This design was run with modified .lib files in place of the original ASAP7 PDK's. Gate delays, capacitances and power were changed (see the excerpt below), so these are not the results of the original ASAP7. The PDK's .lef, .gds and wire RC files are unchanged.

===== config.mk =====
export PLATFORM = asap7
export DESIGN_NAME = path_trace_ctrl
export DESIGN_NICKNAME = d
export VERILOG_FILES = /design/src/rtl/path_trace_ctrl.sv
export SDC_FILE = /design/constraint.sdc
export NUM_CORES = 1
export LEC_CHECK = 0
export ABC_AREA = 1
export BC_NLDM_LIB_FILES = /design/modified/asap7sc7p5t_AO_RVT_FF_nldm_211120.lib /design/modified/asap7sc7p5t_INVBUF_RVT_FF_nldm_220122.lib /design/modified/asap7sc7p5t_OA_RVT_FF_nldm_211120.lib /design/modified/asap7sc7p5t_SIMPLE_RVT_FF_nldm_211120.lib /design/modified/asap7sc7p5t_SEQ_RVT_FF_nldm_220123.lib
export BUFFER_PORTS_ARGS = -buffer_cell BUFx2_ASAP7_75t_R
export CAP_MARGIN = 20
export CORE_MARGIN = 1
export CORE_UTILIZATION = 40
export CORNER = BC
export CTS_CLUSTER_DIAMETER = 15
export DETAILED_ROUTE_END_ITERATION = 12
export PLACE_DENSITY = 0.72
export SLEW_MARGIN = 30
export SYNTH_ARGS = -nofsm -noshare
export SYNTH_HDL_FRONTEND = slang
export SYNTH_SLANG_ARGS = --single-unit
export TNS_END_PERCENT = 30

===== constraint.sdc =====
# times in ps, capacitances in fF
create_clock -name clk_i -period 210 [get_ports clk_i]
set_clock_uncertainty 20 [all_clocks]
set_input_delay 10.5 -clock clk_i [delete_from_list [all_inputs] [get_ports clk_i]]
set_output_delay 10.5 -clock clk_i [all_outputs]
set_load 10 [all_outputs]

===== src/rtl/path_trace_ctrl.sv =====
// Predecessor-walk sequencer: walks from dest back to source, one memory read per hop, streaming
// each node over valid/ready. Define PATH_TRACE_HOP_GUARD_EN to bound walks at MAX_HOPS hops.
module path_trace_ctrl #(
   parameter int unsigned ADDR_W   = 5,
   parameter int unsigned MAX_HOPS = 31
) (
   input  logic              clk_i,
   input  logic              sys_reset_ni,
   input  logic              start_i,
   input  logic [ADDR_W-1:0] source_addr_i,
   input  logic [ADDR_W-1:0] dest_addr_i,
   output logic              pred_rd_en_o,
   output logic [ADDR_W-1:0] pred_rd_addr_o,
   input  logic [ADDR_W-1:0] pred_rd_data_i,
   output logic              node_valid_o,
   input  logic              node_ready_i,
   output logic [ADDR_W-1:0] node_addr_o,
   output logic              node_last_o,
   output logic [ADDR_W-1:0] hop_count_o,
   output logic              busy_o,
   output logic              done_o,
   output logic [1:0]        err_code_o
);

   typedef enum logic [2:0] {StIdle, StEmit, StIssue, StWait, StDone} state_e;

   localparam logic [1:0] ErrOk     = 2'b00;
   localparam logic [1:0] ErrNoPath = 2'b01;
   localparam logic [1:0] ErrLoop   = 2'b10;

   state_e            state_q;
   logic [ADDR_W-1:0] src_q;
   logic [ADDR_W-1:0] node_addr_q;
   logic              node_last_q;
   logic              node_valid_q;
   logic              pred_rd_en_q;
   logic [ADDR_W-1:0] pred_rd_addr_q;
   logic [ADDR_W-1:0] hop_q;
   logic              done_q;
   logic [1:0]        err_q;

   logic no_pred;
   logic guard_fire;

   // A zero predecessor is only a dead end when the source is not node 0 itself.
   assign no_pred = (pred_rd_data_i == '0) && (src_q != '0);

`ifdef PATH_TRACE_HOP_GUARD_EN
   localparam logic [ADDR_W-1:0] MaxHops = ADDR_W'(MAX_HOPS);
   assign guard_fire = (hop_q == MaxHops) && (pred_rd_data_i != src_q);
`else
   assign guard_fire = 1'b0;
`endif

   always_ff @(posedge clk_i or negedge sys_reset_ni) begin
      if (!sys_reset_ni) begin
         state_q        <= StIdle;
         src_q          <= '0;
         node_addr_q    <= '0;
         node_last_q    <= 1'b0;
         node_valid_q   <= 1'b0;
         pred_rd_en_q   <= 1'b0;
         pred_rd_addr_q <= '0;
         hop_q          <= '0;
         done_q         <= 1'b0;
         err_q          <= ErrOk;
      end else begin
         done_q       <= 1'b0;
         pred_rd_en_q <= 1'b0;
         unique case (state_q)
            StIdle: begin
               if (start_i) begin
                  src_q        <= source_addr_i;
                  node_addr_q  <= dest_addr_i;
                  node_last_q  <= (dest_addr_i == source_addr_i);
                  node_valid_q <= 1'b1;
                  hop_q        <= '0;
                  err_q        <= ErrOk;
                  state_q      <= StEmit;
               end
            end
            StEmit: begin
               if (node_ready_i) begin
                  node_valid_q <= 1'b0;
                  if (node_last_q) begin
                     done_q  <= 1'b1;
                     state_q <= StDone;
                  end else begin
                     pred_rd_en_q   <= 1'b1;
                     pred_rd_addr_q <= node_addr_q;
                     state_q        <= StIssue;
                  end
               end
            end
            StIssue: state_q <= StWait;
            StWait: begin
               if (no_pred) begin
                  err_q   <= ErrNoPath;
                  done_q  <= 1'b1;
                  state_q <= StDone;
               end else if (guard_fire) begin
                  err_q   <= ErrLoop;
                  done_q  <= 1'b1;
                  state_q <= StDone;
               end else begin
                  node_addr_q  <= pred_rd_data_i;
                  node_last_q  <= (pred_rd_data_i == src_q);
                  node_valid_q <= 1'b1;
                  // Saturate rather than wrap so a runaway walk never reports a small count.
                  if (hop_q != '1) begin
                     hop_q <= hop_q + 1'b1;
                  end
                  state_q <= StEmit;
               end
            end
            StDone: state_q <= StIdle;
            default: state_q <= StIdle;
         endcase
      end
   end

   assign pred_rd_en_o   = pred_rd_en_q;
   assign pred_rd_addr_o = pred_rd_addr_q;
   assign node_valid_o   = node_valid_q;
   assign node_addr_o    = node_addr_q;
   assign node_last_o    = node_last_q;
   assign hop_count_o    = hop_q;
   assign busy_o         = (state_q != StIdle);
   assign done_o         = done_q;
   assign err_code_o     = err_q;

endmodule


===== asap7_excerpts/config.mk =====
# Some lines of asap7/config.mk
# The design's config.mk overrides what is set with ?=.
export DONT_USE_CELLS          = *x1p*_ASAP7* *xp*_ASAP7*
export DONT_USE_CELLS          += SDF* ICG*
export MIN_ROUTING_LAYER       ?= M2
export MIN_CLK_ROUTING_LAYER   ?= M4
export MAX_ROUTING_LAYER       ?= M7

===== asap7_excerpts/tech.lef =====
# Some lines of asap7/lef/asap7_tech_1x_201209.lef
LAYER M1
  TYPE ROUTING ;
  DIRECTION VERTICAL ;
  PITCH 0.036 ;
  WIDTH 0.018 ;
END M1
LAYER M2
  TYPE ROUTING ;
  DIRECTION HORIZONTAL ;
  WIDTH 0.018 ;
  PITCH 0.045 0.036 ;
END M2
LAYER M3
  TYPE ROUTING ;
  DIRECTION VERTICAL ;
  PITCH 0.036 ;
  WIDTH 0.018 ;
END M3
LAYER M4
  TYPE ROUTING ;
  DIRECTION HORIZONTAL ;
  PITCH 0.048 ;
  WIDTH 0.024 ;
END M4
LAYER M5
  TYPE ROUTING ;
  DIRECTION VERTICAL ;
  PITCH 0.048 ;
  WIDTH 0.024 ;
END M5
LAYER M6
  TYPE ROUTING ;
  DIRECTION HORIZONTAL ;
  PITCH 0.064 ;
  WIDTH 0.032 ;
END M6
LAYER M7
  TYPE ROUTING ;
  DIRECTION VERTICAL ;
  PITCH 0.064 ;
  WIDTH 0.032 ;
  TYPE ROUTING ;
  DIRECTION VERTICAL ;
END M7
# Some lines of asap7/lef/asap7sc7p5t_28_R_1x_220121a.lef
SITE asap7sc7p5t
  CLASS CORE ;
  SIZE 0.054 BY 0.270 ;
END asap7sc7p5t

===== asap7_excerpts/setRC.tcl =====
# Some lines of asap7/setRC.tcl
# kohm/um and fF/um, for estimates until the routed wires are extracted.
set_layer_rc -layer M2 -resistance 4.62311E-02 -capacitance 1.84542E-01
set_layer_rc -layer M3 -resistance 3.63251E-02 -capacitance 1.53955E-01
set_layer_rc -layer M4 -resistance 2.03083E-02 -capacitance 1.89434E-01
set_layer_rc -layer M5 -resistance 1.93005E-02 -capacitance 1.71593E-01
set_layer_rc -layer M6 -resistance 1.18619E-02 -capacitance 1.76146E-01
set_layer_rc -layer M7 -resistance 1.25311E-02 -capacitance 1.47030E-01
set_wire_rc -signal -resistance 3.23151E-02 -capacitance 1.73323E-01
set_wire_rc -clock -resistance 5.13971E-02 -capacitance 1.44549E-01

===== asap7_excerpts/modified/cells.lib =====
/* modified .lib: these are not the original PDK's values */
/* An excerpt, not the whole library; the values are the modified ones that the flow read. It holds,
   for a selection of cell families, the type with the most instances after synthesis (run 1). Some
   cells of the worst setup path after layout (run 1) are included. Delay tables are given for some
   arcs of that path, cut to the rows and columns near its slews and loads. Of an arc's conditions,
   only those that set its delay on the path are kept. Further tables are examples, with their first
   few index points only. Units and nominal conditions, the same in each file, are given once.
   Everything else is left out. */
/* /design/modified/asap7sc7p5t_AO_RVT_FF_nldm_211120.lib (modified) */
library (asap7sc7p5t_AO_RVT_FF_nldm_211120) {
  delay_model : table_lookup;
  capacitive_load_unit (1,ff);
  leakage_power_unit : "1pW";
  time_unit : "1ps";
  voltage_unit : "1V";
  input_threshold_pct_fall : 50;
  input_threshold_pct_rise : 50;
  nom_voltage : 0.77;
  output_threshold_pct_fall : 50;
  output_threshold_pct_rise : 50;
  slew_lower_threshold_pct_fall : 10;
  slew_lower_threshold_pct_rise : 10;
  slew_upper_threshold_pct_fall : 90;
  slew_upper_threshold_pct_rise : 90;
  lu_table_template (delay_template_7x7_x1) {
    variable_1 : input_net_transition;
    variable_2 : total_output_net_capacitance;
  }
  cell (AO21x1_ASAP7_75t_R) {
    area : 0.08748;
    leakage_power () {
      value : 66.4322;
    }
    pin (Y) {
      direction : output;
      function : "(A1 * A2) + (B)";
      timing () {
        related_pin : "B";
        timing_sense : positive_unate;
        timing_type : combinational;
        when : "(!A1 * A2)";
        cell_rise (delay_template_7x7_x1) {
          index_1 ("5, 10, 20");
          index_2 ("0.72, 1.44");
          values ( \
            "6.30923, 7.6114", \
            "7.2174, 8.50242", \
            "8.51151, 9.82314" \
          );
        }
      }
    }
    pin (A1) {
      direction : input;
      capacitance : 0.719209;
    }
    pin (A2) {
      direction : input;
      capacitance : 0.735641;
    }
    pin (B) {
      direction : input;
      capacitance : 0.735977;
    }
  }
}
/* /design/modified/asap7sc7p5t_INVBUF_RVT_FF_nldm_220122.lib (modified) */
library (asap7sc7p5t_INVBUF_RVT_FF_nldm_211120) {
  lu_table_template (delay_template_7x7_x1) {
    variable_1 : input_net_transition;
    variable_2 : total_output_net_capacitance;
  }
  cell (BUFx2_ASAP7_75t_R) {
    area : 0.0729;
    leakage_power () {
      value : 56.5361;
    }
    pin (Y) {
      direction : output;
      function : "A";
      timing () {
        related_pin : "A";
        timing_sense : positive_unate;
        timing_type : combinational;
        cell_rise (delay_template_7x7_x1) {
          index_1 ("5, 10, 20, 40");
          index_2 ("1.44, 2.88");
          values ( \
            "13.8596, 16.3575", \
            "15.525, 18.0165", \
            "18.4763, 20.9522", \
            "22.4831, 25.0387" \
          );
        }
      }
    }
    pin (A) {
      direction : input;
      capacitance : 0.628976;
    }
  }
  cell (INVx1_ASAP7_75t_R) {
    area : 0.04374;
    leakage_power () {
      value : 33.5947;
    }
    pin (Y) {
      direction : output;
      function : "!A";
    }
    pin (A) {
      direction : input;
      capacitance : 0.74525;
    }
  }
  cell (INVx3_ASAP7_75t_R) {
    area : 0.0729;
    pin (Y) {
      direction : output;
      function : "!A";
      timing () {
        related_pin : "A";
        timing_sense : negative_unate;
        timing_type : combinational;
        cell_rise (delay_template_7x7_x1) {
          index_1 ("20, 40, 80");
          index_2 ("1.44, 2.88, 5.76, 11.52");
          values ( \
            "7.15053, 9.37601, 12.8947, 18.3526", \
            "9.47643, 12.5344, 17.2693, 24.4375", \
            "12.7971, 16.8305, 23.2295, 32.6064" \
          );
        }
      }
    }
    pin (A) {
      direction : input;
      capacitance : 2.1358;
    }
  }
}
/* /design/modified/asap7sc7p5t_OA_RVT_FF_nldm_211120.lib (modified) */
library (asap7sc7p5t_OA_RVT_FF_nldm_211120) {
  lu_table_template (delay_template_7x7_x1) {
    variable_1 : input_net_transition;
    variable_2 : total_output_net_capacitance;
  }
  cell (OAI21x1_ASAP7_75t_R) {
    area : 0.11664;
    leakage_power () {
      value : 71.4282;
    }
    pin (Y) {
      direction : output;
      function : "(!A1 * !A2) + (!B)";
      timing () {
        related_pin : "B";
        timing_sense : negative_unate;
        timing_type : combinational;
        when : "(!A1 * A2)";
        cell_rise (delay_template_7x7_x1) {
          index_1 ("5, 10");
          index_2 ("0.72, 1.44");
          values ( \
            "2.88979, 3.54826", \
            "3.69303, 4.5296" \
          );
        }
      }
    }
    pin (A1) {
      direction : input;
      capacitance : 1.16486;
    }
    pin (A2) {
      direction : input;
      capacitance : 1.01418;
    }
    pin (B) {
      direction : input;
      capacitance : 1.29616;
    }
  }
}
/* /design/modified/asap7sc7p5t_SIMPLE_RVT_FF_nldm_211120.lib (modified) */
library (asap7sc7p5t_SIMPLE_RVT_FF_nldm_250407) {
  lu_table_template (delay_template_7x7) {
    variable_1 : input_net_transition;
    variable_2 : total_output_net_capacitance;
  }
  power_lut_template (power_template_7x7) {
    variable_1 : input_transition_time;
    variable_2 : total_output_net_capacitance;
  }
  cell (AND3x1_ASAP7_75t_R) {
    area : 0.08748;
    cell_leakage_power : 58.0341;
    leakage_power () {
      value : 58.0341;
    }
    pin (Y) {
      direction : output;
      function : "(A * B * C)";
      timing () {
        related_pin : "A";
        timing_sense : positive_unate;
        timing_type : combinational;
        cell_rise (delay_template_7x7) {
          index_1 ("5, 10, 20");
          index_2 ("0.72, 1.44, 2.88");
          values ( \
            "13.9499, 16.2171, 20.0886", \
            "15.062, 17.3167, 21.1821", \
            "17.2665, 19.533, 23.4106" \
          );
        }
      }
    }
    pin (A) {
      direction : input;
      capacitance : 0.607589;
    }
    pin (B) {
      direction : input;
      capacitance : 0.569576;
    }
    pin (C) {
      direction : input;
      capacitance : 0.600238;
    }
  }
  cell (NAND2x1_ASAP7_75t_R) {
    area : 0.08748;
    cell_leakage_power : 59.1485;
    leakage_power () {
      value : 59.1485;
    }
    pin (Y) {
      direction : output;
      function : "(!A) + (!B)";
      timing () {
        related_pin : "A";
        timing_sense : negative_unate;
        timing_type : combinational;
        cell_fall (delay_template_7x7) {
          index_1 ("5, 10");
          index_2 ("0.72, 1.44");
          values ( \
            "4.6488, 5.87876", \
            "5.35191, 6.71742" \
          );
        }
      }
      internal_power () {
        related_pin : "B";
        rise_power (power_template_7x7) {
          index_1 ("5, 10, 20");
          index_2 ("0.72, 1.44");
          values ( \
            "0.31079, 0.339794", \
            "0.283459, 0.308623", \
            "0.273797, 0.288851" \
          );
        }
      }
    }
    pin (A) {
      direction : input;
      capacitance : 1.33794;
    }
    pin (B) {
      direction : input;
      capacitance : 1.33988;
    }
  }
  cell (NOR2x1_ASAP7_75t_R) {
    area : 0.08748;
    cell_leakage_power : 32.5698;
    leakage_power () {
      value : 32.5698;
    }
    pin (Y) {
      direction : output;
      function : "(!A * !B)";
      timing () {
        related_pin : "B";
        timing_sense : negative_unate;
        timing_type : combinational;
        cell_rise (delay_template_7x7) {
          index_1 ("20, 40");
          index_2 ("0.72, 1.44, 2.88");
          values ( \
            "6.74788, 8.80785, 12.1126", \
            "8.50068, 11.1783, 15.4935" \
          );
        }
      }
      internal_power () {
        related_pin : "B";
        rise_power (power_template_7x7) {
          index_1 ("5, 10, 20");
          index_2 ("0.72, 1.44");
          values ( \
            "0.740127, 0.757231", \
            "0.72111, 0.735294", \
            "0.717749, 0.724946" \
          );
        }
      }
    }
    pin (A) {
      direction : input;
      capacitance : 1.40538;
    }
    pin (B) {
      direction : input;
      capacitance : 1.42441;
    }
  }
  cell (TIEHIx1_ASAP7_75t_R) {
    area : 0.04374;
    cell_leakage_power : 0.406478;
    leakage_power () {
      value : 0.406478;
    }
    pin (H) {
      direction : output;
      function : "1";
    }
  }
  cell (XOR2x2_ASAP7_75t_R) {
    area : 0.16038;
    cell_leakage_power : 104.095;
    leakage_power () {
      value : 104.095;
    }
    pin (Y) {
      direction : output;
      function : "(A * !B) + (!A * B)";
      timing () {
        related_pin : "A";
        timing_sense : non_unate;
        timing_type : combinational;
        cell_rise (delay_template_7x7) {
          index_1 ("5, 10");
          index_2 ("1.44, 2.88, 5.76");
          values ( \
            "14.7867, 16.4416, 19.2587", \
            "15.7259, 17.3835, 20.2" \
          );
        }
      }
    }
    pin (A) {
      direction : input;
      capacitance : 1.09541;
    }
    pin (B) {
      direction : input;
      capacitance : 1.18991;
    }
  }
}
/* /design/modified/asap7sc7p5t_SEQ_RVT_FF_nldm_220123.lib (modified) */
library (asap7sc7p5t_SEQ_RVT_FF_nldm_220123) {
  lu_table_template (delay_template_7x7) {
    variable_1 : input_net_transition;
    variable_2 : total_output_net_capacitance;
  }
  power_lut_template (passive_power_template_7x1) {
    variable_1 : input_transition_time;
  }
  cell (DFFASRHQNx1_ASAP7_75t_R) {
    area : 0.37908;
    leakage_power () {
      value : 194.484;
    }
    pin (QN) {
      direction : output;
      function : "IQN";
      timing () {
        related_pin : "CLK";
        timing_sense : non_unate;
        timing_type : rising_edge;
        cell_fall (delay_template_7x7) {
          index_1 ("40, 80");
          index_2 ("2.88, 5.76, 11.52");
          values ( \
            "34.7991, 40.8715, 50.663", \
            "38.2716, 44.3412, 54.1431" \
          );
        }
      }
    }
    pin (CLK) {
      direction : input;
      capacitance : 0.568562;
      internal_power () {
        when : "(!D * !RESETN * !SETN * !QN)";
        rise_power (passive_power_template_7x1) {
          index_1 ("5, 10, 20");
          values ( \
            "0.39471, 0.388999, 0.383467" \
          );
        }
      }
    }
    pin (D) {
      direction : input;
      capacitance : 0.704475;
    }
    pin (RESETN) {
      direction : input;
      capacitance : 0.907287;
    }
    pin (SETN) {
      direction : input;
      capacitance : 1.31584;
    }
    ff (IQN,IQNN) {
      clear : "!SETN";
      clocked_on : "CLK";
      next_state : "!D";
      preset : "!RESETN";
    }
  }
}

Results with the modified .lib:
Use of the excerpt's cells after synthesis (run 1)

Cells by type:

| cell                          | number | total area (sq um) |
|---|---|---|
| INVx1                         | 34     | 1.487 |
| NOR2x1                        | 29     | 2.537 |
| DFFASRHQNx1                   | 28     | 10.614 |
| NAND2x1                       | 18     | 1.575 |
| AO21x1                        | 17     | 1.487 |
| OAI21x1                       | 10     | 1.166 |
| AND3x1                        | 5      | 0.437 |
| XOR2x2                        | 4      | 0.642 |
| BUFx2                         | 3      | 0.219 |
| INVx3                         | 2      | 0.146 |
| TIEHIx1                       | 1      | 0.044 |
| types not in the excerpt (17) | 40     | 5.540 |
| all cells                     | 191    | 25.894 |

Slew, load and delay along the final worst setup path (run 1)

With extracted wires. A load is pins plus wire; the timer also models wire resistance, so a delay can differ from the table's value at that load.

Path kind: register to register
Launch clock arrival: 44.4 ps

Arcs:

| cell        | arc     | edge in and out | wire delay to the input (ps) | slew at the input (ps) | fanout | output load (fF) | arc delay (ps) |
|---|---|---|---|---|---|---|---|
| DFFASRHQNx1 | CLK->QN | rise->fall      | 0.0                          | 42.7                   | 5      | 8.28             | 45.1 |
| INVx3       | A->Y    | fall->rise      | 0.2                          | 34.7                   | 3      | 4.78             | 14.5 |
| NOR3x1      | A->Y    | rise->fall      | 0.2                          | 18.6                   | 3      | 3.10             | 12.2 |
| BUFx3       | A->Y    | fall->fall      | 0.2                          | 21.8                   | 11     | 11.46            | 27.7 |
| NOR2x1      | B->Y    | fall->rise      | 1.9                          | 26.0                   | 1      | 0.86             | 7.7 |
| AO21x1      | B->Y    | rise->rise      | 0.1                          | 9.8                    | 1      | 0.73             | 7.2 |
| BUFx2       | A->Y    | rise->rise      | 0.1                          | 5.0                    | 1      | 1.44             | 13.8 |
| NAND2x1     | A->Y    | rise->fall      | 0.1                          | 8.2                    | 1      | 0.90             | 5.4 |
| BUFx2       | A->Y    | fall->fall      | 0.1                          | 14.2                   | 1      | 1.51             | 17.7 |
| OAI21x1     | B->Y    | fall->rise      | 0.2                          | 7.9                    | 1      | 0.73             | 3.4 |
| BUFx2       | A->Y    | rise->rise      | 0.0                          | 11.3                   | 1      | 0.91             | 15.0 |

Arrival time: 217.4 ps
Required time: 229.6 ps
Slack: 12.2 ps

Results with the modified .lib:
==> run metrics, run 1 <==
minimum clock period between 150 and 200 ps; clock latency on the worst-skew pair approximately 44 ps; Arrival @ worst endpoint roughly 220 ps; I/O Pins about 40; Final ANT Viol Nets 0; clock transition time at the flip-flop clock pins of the worst setup and hold paths 43 ps; diodes inserted 0; detailed-route vias per instance ~5.5; row count 29; number of buffers between clock root and the deepest sink 2; number of global-route vias before repair ~2,000; CTS Buf Count 3; warning count from the yosys run 1; Post-Syn Area per Cell 0.136 sq um; wire length of the first global-routing pass between 800 and 900 microns; number of distinct library cells after synthesis 28; min-delay worst type in -> reg; slack of the worst reg-to-reg path ~12 ps; Max FO, Critical Path 11; proportion of power drawn by flip-flops and latches 28.5%; synthesized netlist cell count roughly 190; critical path endpoint category flip-flop; Synth Register Bits 28; initial cell density of the core approximately two fifths; TritonCTS clock tree built; Post-CTS Setup Repair Bufs 0; sequential fraction of the synthesis area 41.0%; Final nets roughly 340; level count of the clock H-tree 1; slew at the pin closest to its max-slew limit 115 ps; clock root cell BUFx2_ASAP7_75t_R; Int Pwr around 840 uW; post-cts sizing count 0; total routing usage reported by global routing 6.83%; Worst IR Drop VDD 8.13 mV; via count 2,090; Final Max Tran Viols 0; Layout Utilization 57.5%; cell count of the worst hold path 5; first-pass iteration count of the detailed router 2; Port Buf Inserts 39; overall routed net length 514 microns; drt drc 0; DIE WIDTH 10.0 microns; fraction of power spent switching nets roughly half; HPWL after DPL between 300 and 400 microns; category of the most critical setup path reg -> reg; routed wire length per instance 1.36 microns; fraction of final layout cells with drive strength greater than 1 39.9%; synthesized area 25.9 sq um; fraction of power consumed by the clock network 6.1%; portion of the clock cycle consumed by the worst path in the final layout between 90% and 100%; RD Place Congestion 0.519; maximum number of pins on one net before global-route repair 29; number of maximum-capacitance constraint violations 0; cell depth of the worst flop-to-flop path 10; Final TNS setup 0 ps; reported leakage power 13.5 nW; WP data required 230 ps; core region area 62.6 sq um; power density over the cells 45,300 mW/mm^2; Layout Area Growth over Synthesis 39.0%; switching power summed over all nets 784 uW; number of DRC violations after detailed-routing iteration 0 21; Num Clock Sinks 28; setup repair after global routing missed its margin no; peak clock frequency supported by timing 5060 MHz; power share of the combinational group 65.4%; Die Span Y 10.0 microns; post-synthesis async set-or-reset flop share 100%; Startpoint Class flip-flop; most used flip-flop cell after synthesis DFFASRHQNx1_ASAP7_75t_R; total gr overflow 0; endpoints failing hold 0; die area 101 sq um; worst slew slack as a fraction of its limit 64.2%; result of the run finished, final reports clean; final setup violation count 0
[placed cells by master, fill, tap and decap left out, types with 5 or more instances in the layout]
| cell type | n |
|---|---|
| AO21x1_ASAP7_75t_R | 17 |
| BUFx2_ASAP7_75t_R | 105 |
| TIEHIx1_ASAP7_75t_R | 28 |
| OA21x2_ASAP7_75t_R | 7 |
| OAI21x1_ASAP7_75t_R | 10 |
| NAND2x1_ASAP7_75t_R | 18 |
| INVx1_ASAP7_75t_R | 34 |
| AND3x1_ASAP7_75t_R | 5 |
| DFFASRHQNx1_ASAP7_75t_R | 28 |
| NOR2x1_ASAP7_75t_R | 29 |
[kinds of logic after synthesis]
logic type	after synthesis	share of synthesized area (%)
buffers and inverters	43	9.52
and+or+nand+nor	62	23.6
xor gates and xnor gates	5	3.10
other	2	0.338
AOI/OAI and AO/OA	51	22.5
DFF	28	41.0
[per-layer routing]
metal,global-route usage (%),routed length (microns),vias to the layer above
M6,0,0,0
M3,14.1,249,107
M1,-,-,837
M2,14.2,192,1121
M4,2.33,50,25
M5,2.64,22,0
M7,0,0,-
[what timing repair did]
item | 4_1_cts | 5_1_grt
endpoints found under the hold margin | 56 | 0
endpoints found under the setup margin | 0 | 0
hold buffers | 63 | 0
[synthesized netlist by cell type (all sizes together) (2+ instances only)]
| cell | instances | share of area [%] |
|---|---|---|
| NOR3 | 3 | 1.9 |
| NOR2 | 30 | 10 |
| BUF | 6 | 3.0 |
| AOI211 | 4 | 2.7 |
| INV | 37 | 6.5 |
| AOI21 | 4 | 1.8 |
| AO32 | 2 | 0.90 |
| AND3 | 5 | 1.7 |
| NAND2 | 20 | 7.2 |
| XOR2 | 4 | 2.5 |
| OA21 | 7 | 2.8 |
| DFFASRHQN | 28 | 41 |
| AOI22 | 4 | 2.3 |
| OAI21 | 10 | 4.5 |
| AO21 | 17 | 5.7 |
| NAND3 | 4 | 2.5 |
[flip-flops by register name (all words and copies together), names as in the netlist, 3 cells and up]
name and count:
hop_count_o 5, state_q 3, pred_rd_addr_o 5, src_q 5, node_addr_o 5
[critical path: stages, from the launching register on]
cell and delay, ps:
DFFASRHQNx1_ASAP7_75t_R 45, INVx3_ASAP7_75t_R 14, NOR3x1_ASAP7_75t_R 12, BUFx3_ASAP7_75t_R 28, NOR2x1_ASAP7_75t_R 8, AO21x1_ASAP7_75t_R 7
BUFx2_ASAP7_75t_R 14, NAND2x1_ASAP7_75t_R 5, BUFx2_ASAP7_75t_R 18, OAI21x1_ASAP7_75t_R 3, BUFx2_ASAP7_75t_R 15
[cell type report]
type | instances | area, sq um
Clock buffer | 3 | 0.219
Clock inverter | 1 | 0.0729
Fill cell | 372 | 26.6
Sequential cell | 28 | 10.6
Tap cell | 58 | 1.69
Multi-Input combinational cell | 118 | 12.7
Inverter | 37 | 1.69
Tie cell | 29 | 1.27
Timing Repair Buffer | 105 | 7.70
[per-stage QoR]
stage                     power (mW)  area, sq um  setup slack (ps)  hold slack, ps  std cells
final                           1.63         36.0              12.2            3.56        379
after global routing            1.68         36.0              6.13            1.40        379
after CTS                       1.63         36.0              13.6            2.18        379
after detailed placement        1.41         31.1              44.7            3.56        312
after global placement          1.41         31.1              46.0            3.44        312
after floorplan                 1.29         27.1              32.3           -20.1        218
[worst paths after layout]
| check | endpoint | startpoint |
|---|---|---|
| min in group asynchronous | hop_count_o[1]$_DFFE_PN0P_ | sys_reset_ni |
| max in group asynchronous | err_code_o[0]$_DFFE_PN0P_ | sys_reset_ni |
| hold reg to reg | node_valid_o$_DFFE_PN0P_ | node_valid_o$_DFFE_PN0P_ |
| setup reg to reg | node_addr_o[3]$_DFFE_PN0P_ | state_q[2]$_DFFE_PN0P_ |
| setup / recovery | node_addr_o[3]$_DFFE_PN0P_ | state_q[2]$_DFFE_PN0P_ |
| hold / removal | state_q[2]$_DFFE_PN0P_ | node_ready_i |
[power groups by stage]
stage	Combinational [mW]	Clock, mW	Sequential [mW]
floorplan	0.832	0	0.456
global placement	0.934	0	0.471
detailed placement	0.937	0	0.471
CTS	1.07	0.102	0.464
global route	1.10	0.105	0.470
finish	1.07	0.100	0.463
No activity file was read; power rests on OpenSTA's default activity.
==> run 2: changes to the inputs <==
- CELL_PAD_IN_SITES_DETAIL_PLACEMENT: unset -> 1
- CELL_PAD_IN_SITES_GLOBAL_PLACEMENT: unset -> 1
- PLACE_DENSITY: 0.72 -> 0.85
Results with the modified .lib:
==> run 2 against run 1 <==
  * Global-route usage up 0.68 points
  * Core utilization up 0.28 points
  * Sequential share of layout area down 0.14 points
==> run metrics, run 2 (synthesized netlist as in run 1, its figures left out) <==
leading cell type in the layout, fill and taps excluded BUFx2_ASAP7_75t_R; Die Span Y 10.0 microns; Num Clock Sinks 28; DIE WIDTH 10.0 microns; Layout Utilization 57.8%; slack of the worst reg-to-reg path ~13 ps; total routing usage reported by global routing ~7.5%; diodes inserted 0; core region area 62.6 sq um; cell area after placement 31.1 sq um; TritonCTS clock tree built; Final Max Tran Viols 0; number of buffers between clock root and the deepest sink 2; total gr overflow 0; post-route cell area 36.2 sq um; maximum number of pins on one net before global-route repair 29; slew at the pin closest to its max-slew limit roughly 110 ps; final setup violation count 0; Port Buf Inserts 39; endpoints failing hold 0; clock transition time at the flip-flop clock pins of the worst setup and hold paths 44 ps; setup repair after global routing missed its margin no; clock latency on the worst-skew pair 44 ps; Int Pwr 847 uW; number of global-route vias before repair 2,088; Startpoint Class flip-flop; reported leakage power roughly 14 nW; Power, Total 1.64 mW; power density over the cells 45,400 mW/mm^2; routed wire length per instance 1.57 microns; CTS Buf Count 3; initial cell density of the core 41.4%; startpoint of the most critical register-to-register path state_q[2]$_DFFE_PN0P_; Crit Reg-Reg Endpoint node_addr_o[0]$_DFFE_PN0P_; fraction of power consumed by the clock network 6.2%; WP data required between 200 and 250 ps; post-cts sizing count 0; portion of the clock cycle consumed by the worst path in the final layout 93.8%; RD Place Congestion 0.528; peak clock frequency supported by timing 5080 MHz; number of DRC violations after detailed-routing iteration 0 36; power share of the combinational group about two thirds; category of the most critical setup path reg -> reg; result of the run finished, final reports clean; cell count of the worst hold path 6; I/O Pins 41; Final nets 343; Max FO, Critical Path 6; Final ANT Viol Nets 0; drt drc 0; Worst IR Drop VDD 7.56 mV; Final TNS setup 0 ps; die area approximately 100 sq um; fraction of power spent switching nets 48.5%; proportion of power drawn by flip-flops and latches ~28%; HPWL after DPL 411 microns; number of maximum-capacitance constraint violations 0; critical path endpoint category flip-flop; min-delay worst type in -> reg; worst-case hold path end point hop_count_o[0]$_DFFE_PN0P_; first-pass iteration count of the detailed router 3; via count 2,090; row count 29; fraction of final layout cells with drive strength greater than 1 between 40 and 50%; minimum clock period 197 ps; detailed-route vias per instance roughly 5.5; launch point of the worst hold path start_i; level count of the clock H-tree 1; switching power summed over all nets ~800 uW; wire length of the first global-routing pass 969 microns; overall routed net length around 600 microns; clock root cell BUFx2_ASAP7_75t_R; Arrival @ worst endpoint 223 ps; worst slew slack as a fraction of its limit 64.1%; Layout Area Growth over Synthesis 39.6%; cell depth of the worst flop-to-flop path 11; commonest cells after routing, fill and taps aside BUFx2_ASAP7_75t_R, INVx1_ASAP7_75t_R, NOR2x1_ASAP7_75t_R
## run 2: changes by cell type in the layout (fill, tap and decap cells not counted), sizes merged
cell  change
BUF       +2
## run 2: layout make-up
class,instances,area [sq um]
clock buffers,3,0.219
clock inverters,1,0.0729
fillers,514,26.4
inverters,37,1.69
multi-input cells,118,12.7
flip-flops and latches,28,10.6
well taps,58,1.69
tie cells,29,1.27
repair buffers,107,7.87
## run 2: critical path, stage by stage, from the launching register on
cell,delay [ps]
DFFASRHQNx1_ASAP7_75t_R,40
INVx3_ASAP7_75t_R,13
NOR2x1_ASAP7_75t_R,10
NAND2x1_ASAP7_75t_R,13
BUFx3_ASAP7_75t_R,24
NOR2x1_ASAP7_75t_R,7
AO21x1_ASAP7_75t_R,10
BUFx2_ASAP7_75t_R,15
NAND2x1_ASAP7_75t_R,8
BUFx2_ASAP7_75t_R,17
OAI21x1_ASAP7_75t_R,5
BUFx2_ASAP7_75t_R,15
## run 2: worst max path at each step
stage / startpoint / to
3_5_place_dp: state_q[2]$_DFFE_PN0P_ / node_last_o$_DFFE_PN0P_
5_1_grt: state_q[2]$_DFFE_PN0P_ / node_addr_o[0]$_DFFE_PN0P_
4_1_cts: state_q[2]$_DFFE_PN0P_ / node_addr_o[0]$_DFFE_PN0P_
3_3_place_gp: state_q[2]$_DFFE_PN0P_ / node_last_o$_DFFE_PN0P_
2_1_floorplan: hop_count_o[3]$_DFFE_PN0P_ / hop_count_o[0]$_DFFE_PN0P_
6_report: state_q[2]$_DFFE_PN0P_ / node_addr_o[0]$_DFFE_PN0P_
## run 2: what timing repair did
| item | 4_1_cts | 5_1_grt |
|---|---|---|
| setup buffers | 0 | 2 |
| endpoints found under the setup margin | 0 | 1 |
| hold endpoints to repair | 56 | 0 |
| hold buffers | 63 | 0 |
## run 2: metrics by stage
stage	std cells	setup slack, ps	hold WS [ps]
after floorplan	218	32.3	-20.1
after global placement	312	47.0	3.46
after detailed placement	312	43.9	4.11
after CTS	379	10.6	0.964
after global routing	381	7.44	3.02
final	381	13.1	2.40
## run 2: routing by layer
metal  vias up  wire length (microns)  track usage [%]
M2        1154                    216             15.2
M7           -                      0                0
M3          76                    327             17.2
M4          19                     40             2.16
M6           0                      0                0
M1         841                      -                -
M5           0                     14             1.49
## run 2: power by group through the flow
stage | clock network, mW | logic (mW) | registers, mW
detailed placement | 0 | 0.943 | 0.474
global route | 0.107 | 1.11 | 0.472
CTS | 0.103 | 1.07 | 0.467
global placement | 0 | 0.934 | 0.472
finish | 0.102 | 1.08 | 0.466
floorplan | 0 | 0.832 | 0.456
==> run 3: changes to the inputs <==
- ABC_AREA: 1 -> unset
Results with the modified .lib:
==> run 3 against run 2 <==
  * Critical path depth down 8
  * Worst hold slack lost 0.72 ps
  * Sequential share of layout area rose by 2.5 points
  * Power fell by 11%
  * Cell count fell by 10%
  * Critical endpoint is now busy_o
  * Setup slack gained 9.8 ps
  * Largest cell class unchanged
==> run metrics, run 3 <==
Synth Register Bits 28; clock latency on the worst-skew pair 45 ps; Final nets 306; RD Place Congestion 0.499; Final ANT Viol Nets 0; slew at the pin closest to its max-slew limit around 110 ps; number of maximum-capacitance constraint violations 0; diodes inserted 0; Layout Area Growth over Synthesis 38.1%; largest area contributor in the synthesized netlist DFFASRHQNx1_ASAP7_75t_R; Final Max Tran Viols 0; clock transition time at the flip-flop clock pins of the worst setup and hold paths 46 ps; sequential fraction of the synthesis area ~44%; number of distinct library cells after synthesis 34; final setup violation count 0; leading cell type in the layout, fill and taps excluded BUFx2_ASAP7_75t_R; CTS Buf Count 3; overall routed net length 634 microns; portion of the clock cycle consumed by the worst path in the final layout 89.1%; DIE WIDTH between 9 and 10 microns; Arrival @ worst endpoint 157 ps; synthesized area 24.1 sq um; number of buffers between clock root and the deepest sink 2; Startpoint Class flip-flop; cell types occupying the most area after synthesis DFFASRHQNx1_ASAP7_75t_R, AO21x1_ASAP7_75t_R, INVx1_ASAP7_75t_R; die area 95.3 sq um; launch point of the worst hold path node_ready_i; endpoints failing hold 0; routed wire length per instance 1.85 microns; Post-Syn Area per Cell approximately 0.14 sq um; power density over the cells 43,800 mW/mm^2; startpoint of the most critical register-to-register path state_q[2]$_DFFE_PN0P_; cell count of the worst hold path 6; area of the multi-input gates 11.4 sq um; I/O Pins 41; reported leakage power 12.5 nW; total gr overflow 0; critical path endpoint category output port; clock root cell BUFx2_ASAP7_75t_R; number of DRC violations after detailed-routing iteration 0 28; category of the most critical setup path reg -> out; list of most frequent post-synthesis cells DFFASRHQNx1_ASAP7_75t_R, INVx1_ASAP7_75t_R, AO21x1_ASAP7_75t_R; level count of the clock H-tree 1; cell area after placement 29.1 sq um; Port Buf Inserts 39; Num Clock Sinks 28; synthesized netlist cell count 170; setup repair after global routing missed its margin no; Die Span Y 9.76 microns; Final TNS setup 0 ps; top-count cell post-synth DFFASRHQNx1_ASAP7_75t_R; minimum clock period 187 ps; WP data required 180 ps; Worst IR Drop VDD 6.51 mV; maximum number of pins on one net before global-route repair 29; wire length of the first global-routing pass 1010 microns; warning count from the yosys run 1; most used flip-flop cell after synthesis DFFASRHQNx1_ASAP7_75t_R; sequential cell area in the final layout 10.6 sq um; TritonCTS clock tree built; min-delay worst type in -> reg; post-synthesis async set-or-reset flop share 100%; detailed-route vias per instance approximately 6; Max FO, Critical Path 15; HPWL after DPL 395 microns; via count 2,053; fraction of final layout cells with drive strength greater than 1 a little under half; core region area 58.4 sq um; initial cell density of the core 41.3%; result of the run finished, final reports clean; first-pass iteration count of the detailed router 4; worst slew slack as a fraction of its limit 65.2%; drt drc 0; number of global-route vias before repair 2,016; share of the synthesized area in the top cell type 44.0%; row count 28; post-route cell area 33.3 sq um; Worst Hold Slack 1.68 ps; peak clock frequency supported by timing 5340 MHz; cell depth of the worst flop-to-flop path 5; start point of the critical path state_q[2]$_DFFE_PN0P_; post-cts sizing count 0; commonest cells after routing, fill and taps aside BUFx2_ASAP7_75t_R, DFFASRHQNx1_ASAP7_75t_R, TIEHIx1_ASAP7_75t_R; total routing usage reported by global routing 8.33%; number of fill cells 460; Layout Utilization 57.0%
==> run 3: changes by cell type in the layout (fill, tap and decap cells not counted), moves of 5 or more <==
| cell | delta |
|---|---|
| OR3x1_ASAP7_75t_R | +5 |
| INVx1_ASAP7_75t_R | -10 |
| OA211x2_ASAP7_75t_R | +6 |
| NOR2x1_ASAP7_75t_R | -19 |
| NAND2x1_ASAP7_75t_R | -10 |
| BUFx2_ASAP7_75t_R | -9 |
| AND4x1_ASAP7_75t_R | +9 |
| OAI21x1_ASAP7_75t_R | -9 |
==> run 3: timing repair <==
action | CTS | global route
setup buffers | 0 | 0
hold endpoints to repair | 55 | 0
hold buffers | 54 | 0
==> run 3: power breakdown <==
group | switching [mW] | total, mW | internal [mW] | leakage (nW)
sequential | 0.0951 | 0.452 | 0.357 | 3.20
clock | 0.0713 | 0.102 | 0.0307 | 0.135
combinational | 0.467 | 0.903 | 0.437 | 9.13
total | 0.633 | 1.46 | 0.825 | 12.5
==> run 3: per-stage QoR <==
| step | total power [mW] | setup slack, ps | cells |
|---|---|---|---|
| after floorplan | 1.11 | 50.2 | 197 |
| after global placement | 1.24 | 38.3 | 284 |
| after detailed placement | 1.24 | 37.9 | 284 |
| after CTS | 1.45 | 22.6 | 342 |
| after global routing | 1.49 | 17.9 | 342 |
| final | 1.46 | 22.8 | 342 |
==> run 3: cell type report <==
type | instances | area share (%)
flip-flops and latches | 28 | 31.9
clock inverters | 1 | 0.219
inverters | 24 | 3.15
tie cells | 29 | 3.81
repair buffers | 96 | 21.1
clock buffers | 3 | 0.657
multi-input cells | 105 | 34.2
well taps | 56 | 4.90
==> run 3: kinds of logic (layout without fill, tap and decap cells) <==
family                 Yosys count  after routing  share of synthesized area [%]
buffers and inverters           35            124                           8.34
flip-flops                      28             28                           44.0
other                            2             29                          0.363
AND/OR/NAND/NOR                 52             52                           21.6
AO/OA/AOI/OAI                   43             43                           19.0
XOR/XNOR                        10             10                           6.65
==> run 3: routing by layer <==
metal / global-route usage [%] / routed length (microns) / up-vias
M5: 2.86 / 27 / 0
M4: 1.56 / 54 / 34
M1: - / - / 791
M7: 0 / 0 / -
M6: 0 / 0 / 0
M2: 16.4 / 204 / 1100
M3: 19.2 / 348 / 128
==> run 3: final timing paths <==
| kind | endpoint | slack (ps) |
|---|---|---|
| min reg2reg | node_valid_o$_DFFE_PN0P_ | 5 |
| max | busy_o | 23 |
| min | node_valid_o$_DFFE_PN0P_ | 2 |
| min in group asynchronous | src_q[1]$_DFFE_PN0P_ | 9 |
| max in group asynchronous | node_addr_o[0]$_DFFE_PN0P_ | 136 |
| max reg2reg | src_q[4]$_DFFE_PN0P_ | 26 |
==> run 3: critical path, stage by stage, from the launching register on <==
cell and delay, ps:
DFFASRHQNx1_ASAP7_75t_R 49, AND3x1_ASAP7_75t_R 28, INVx1_ASAP7_75t_R 7, BUFx2_ASAP7_75t_R 27
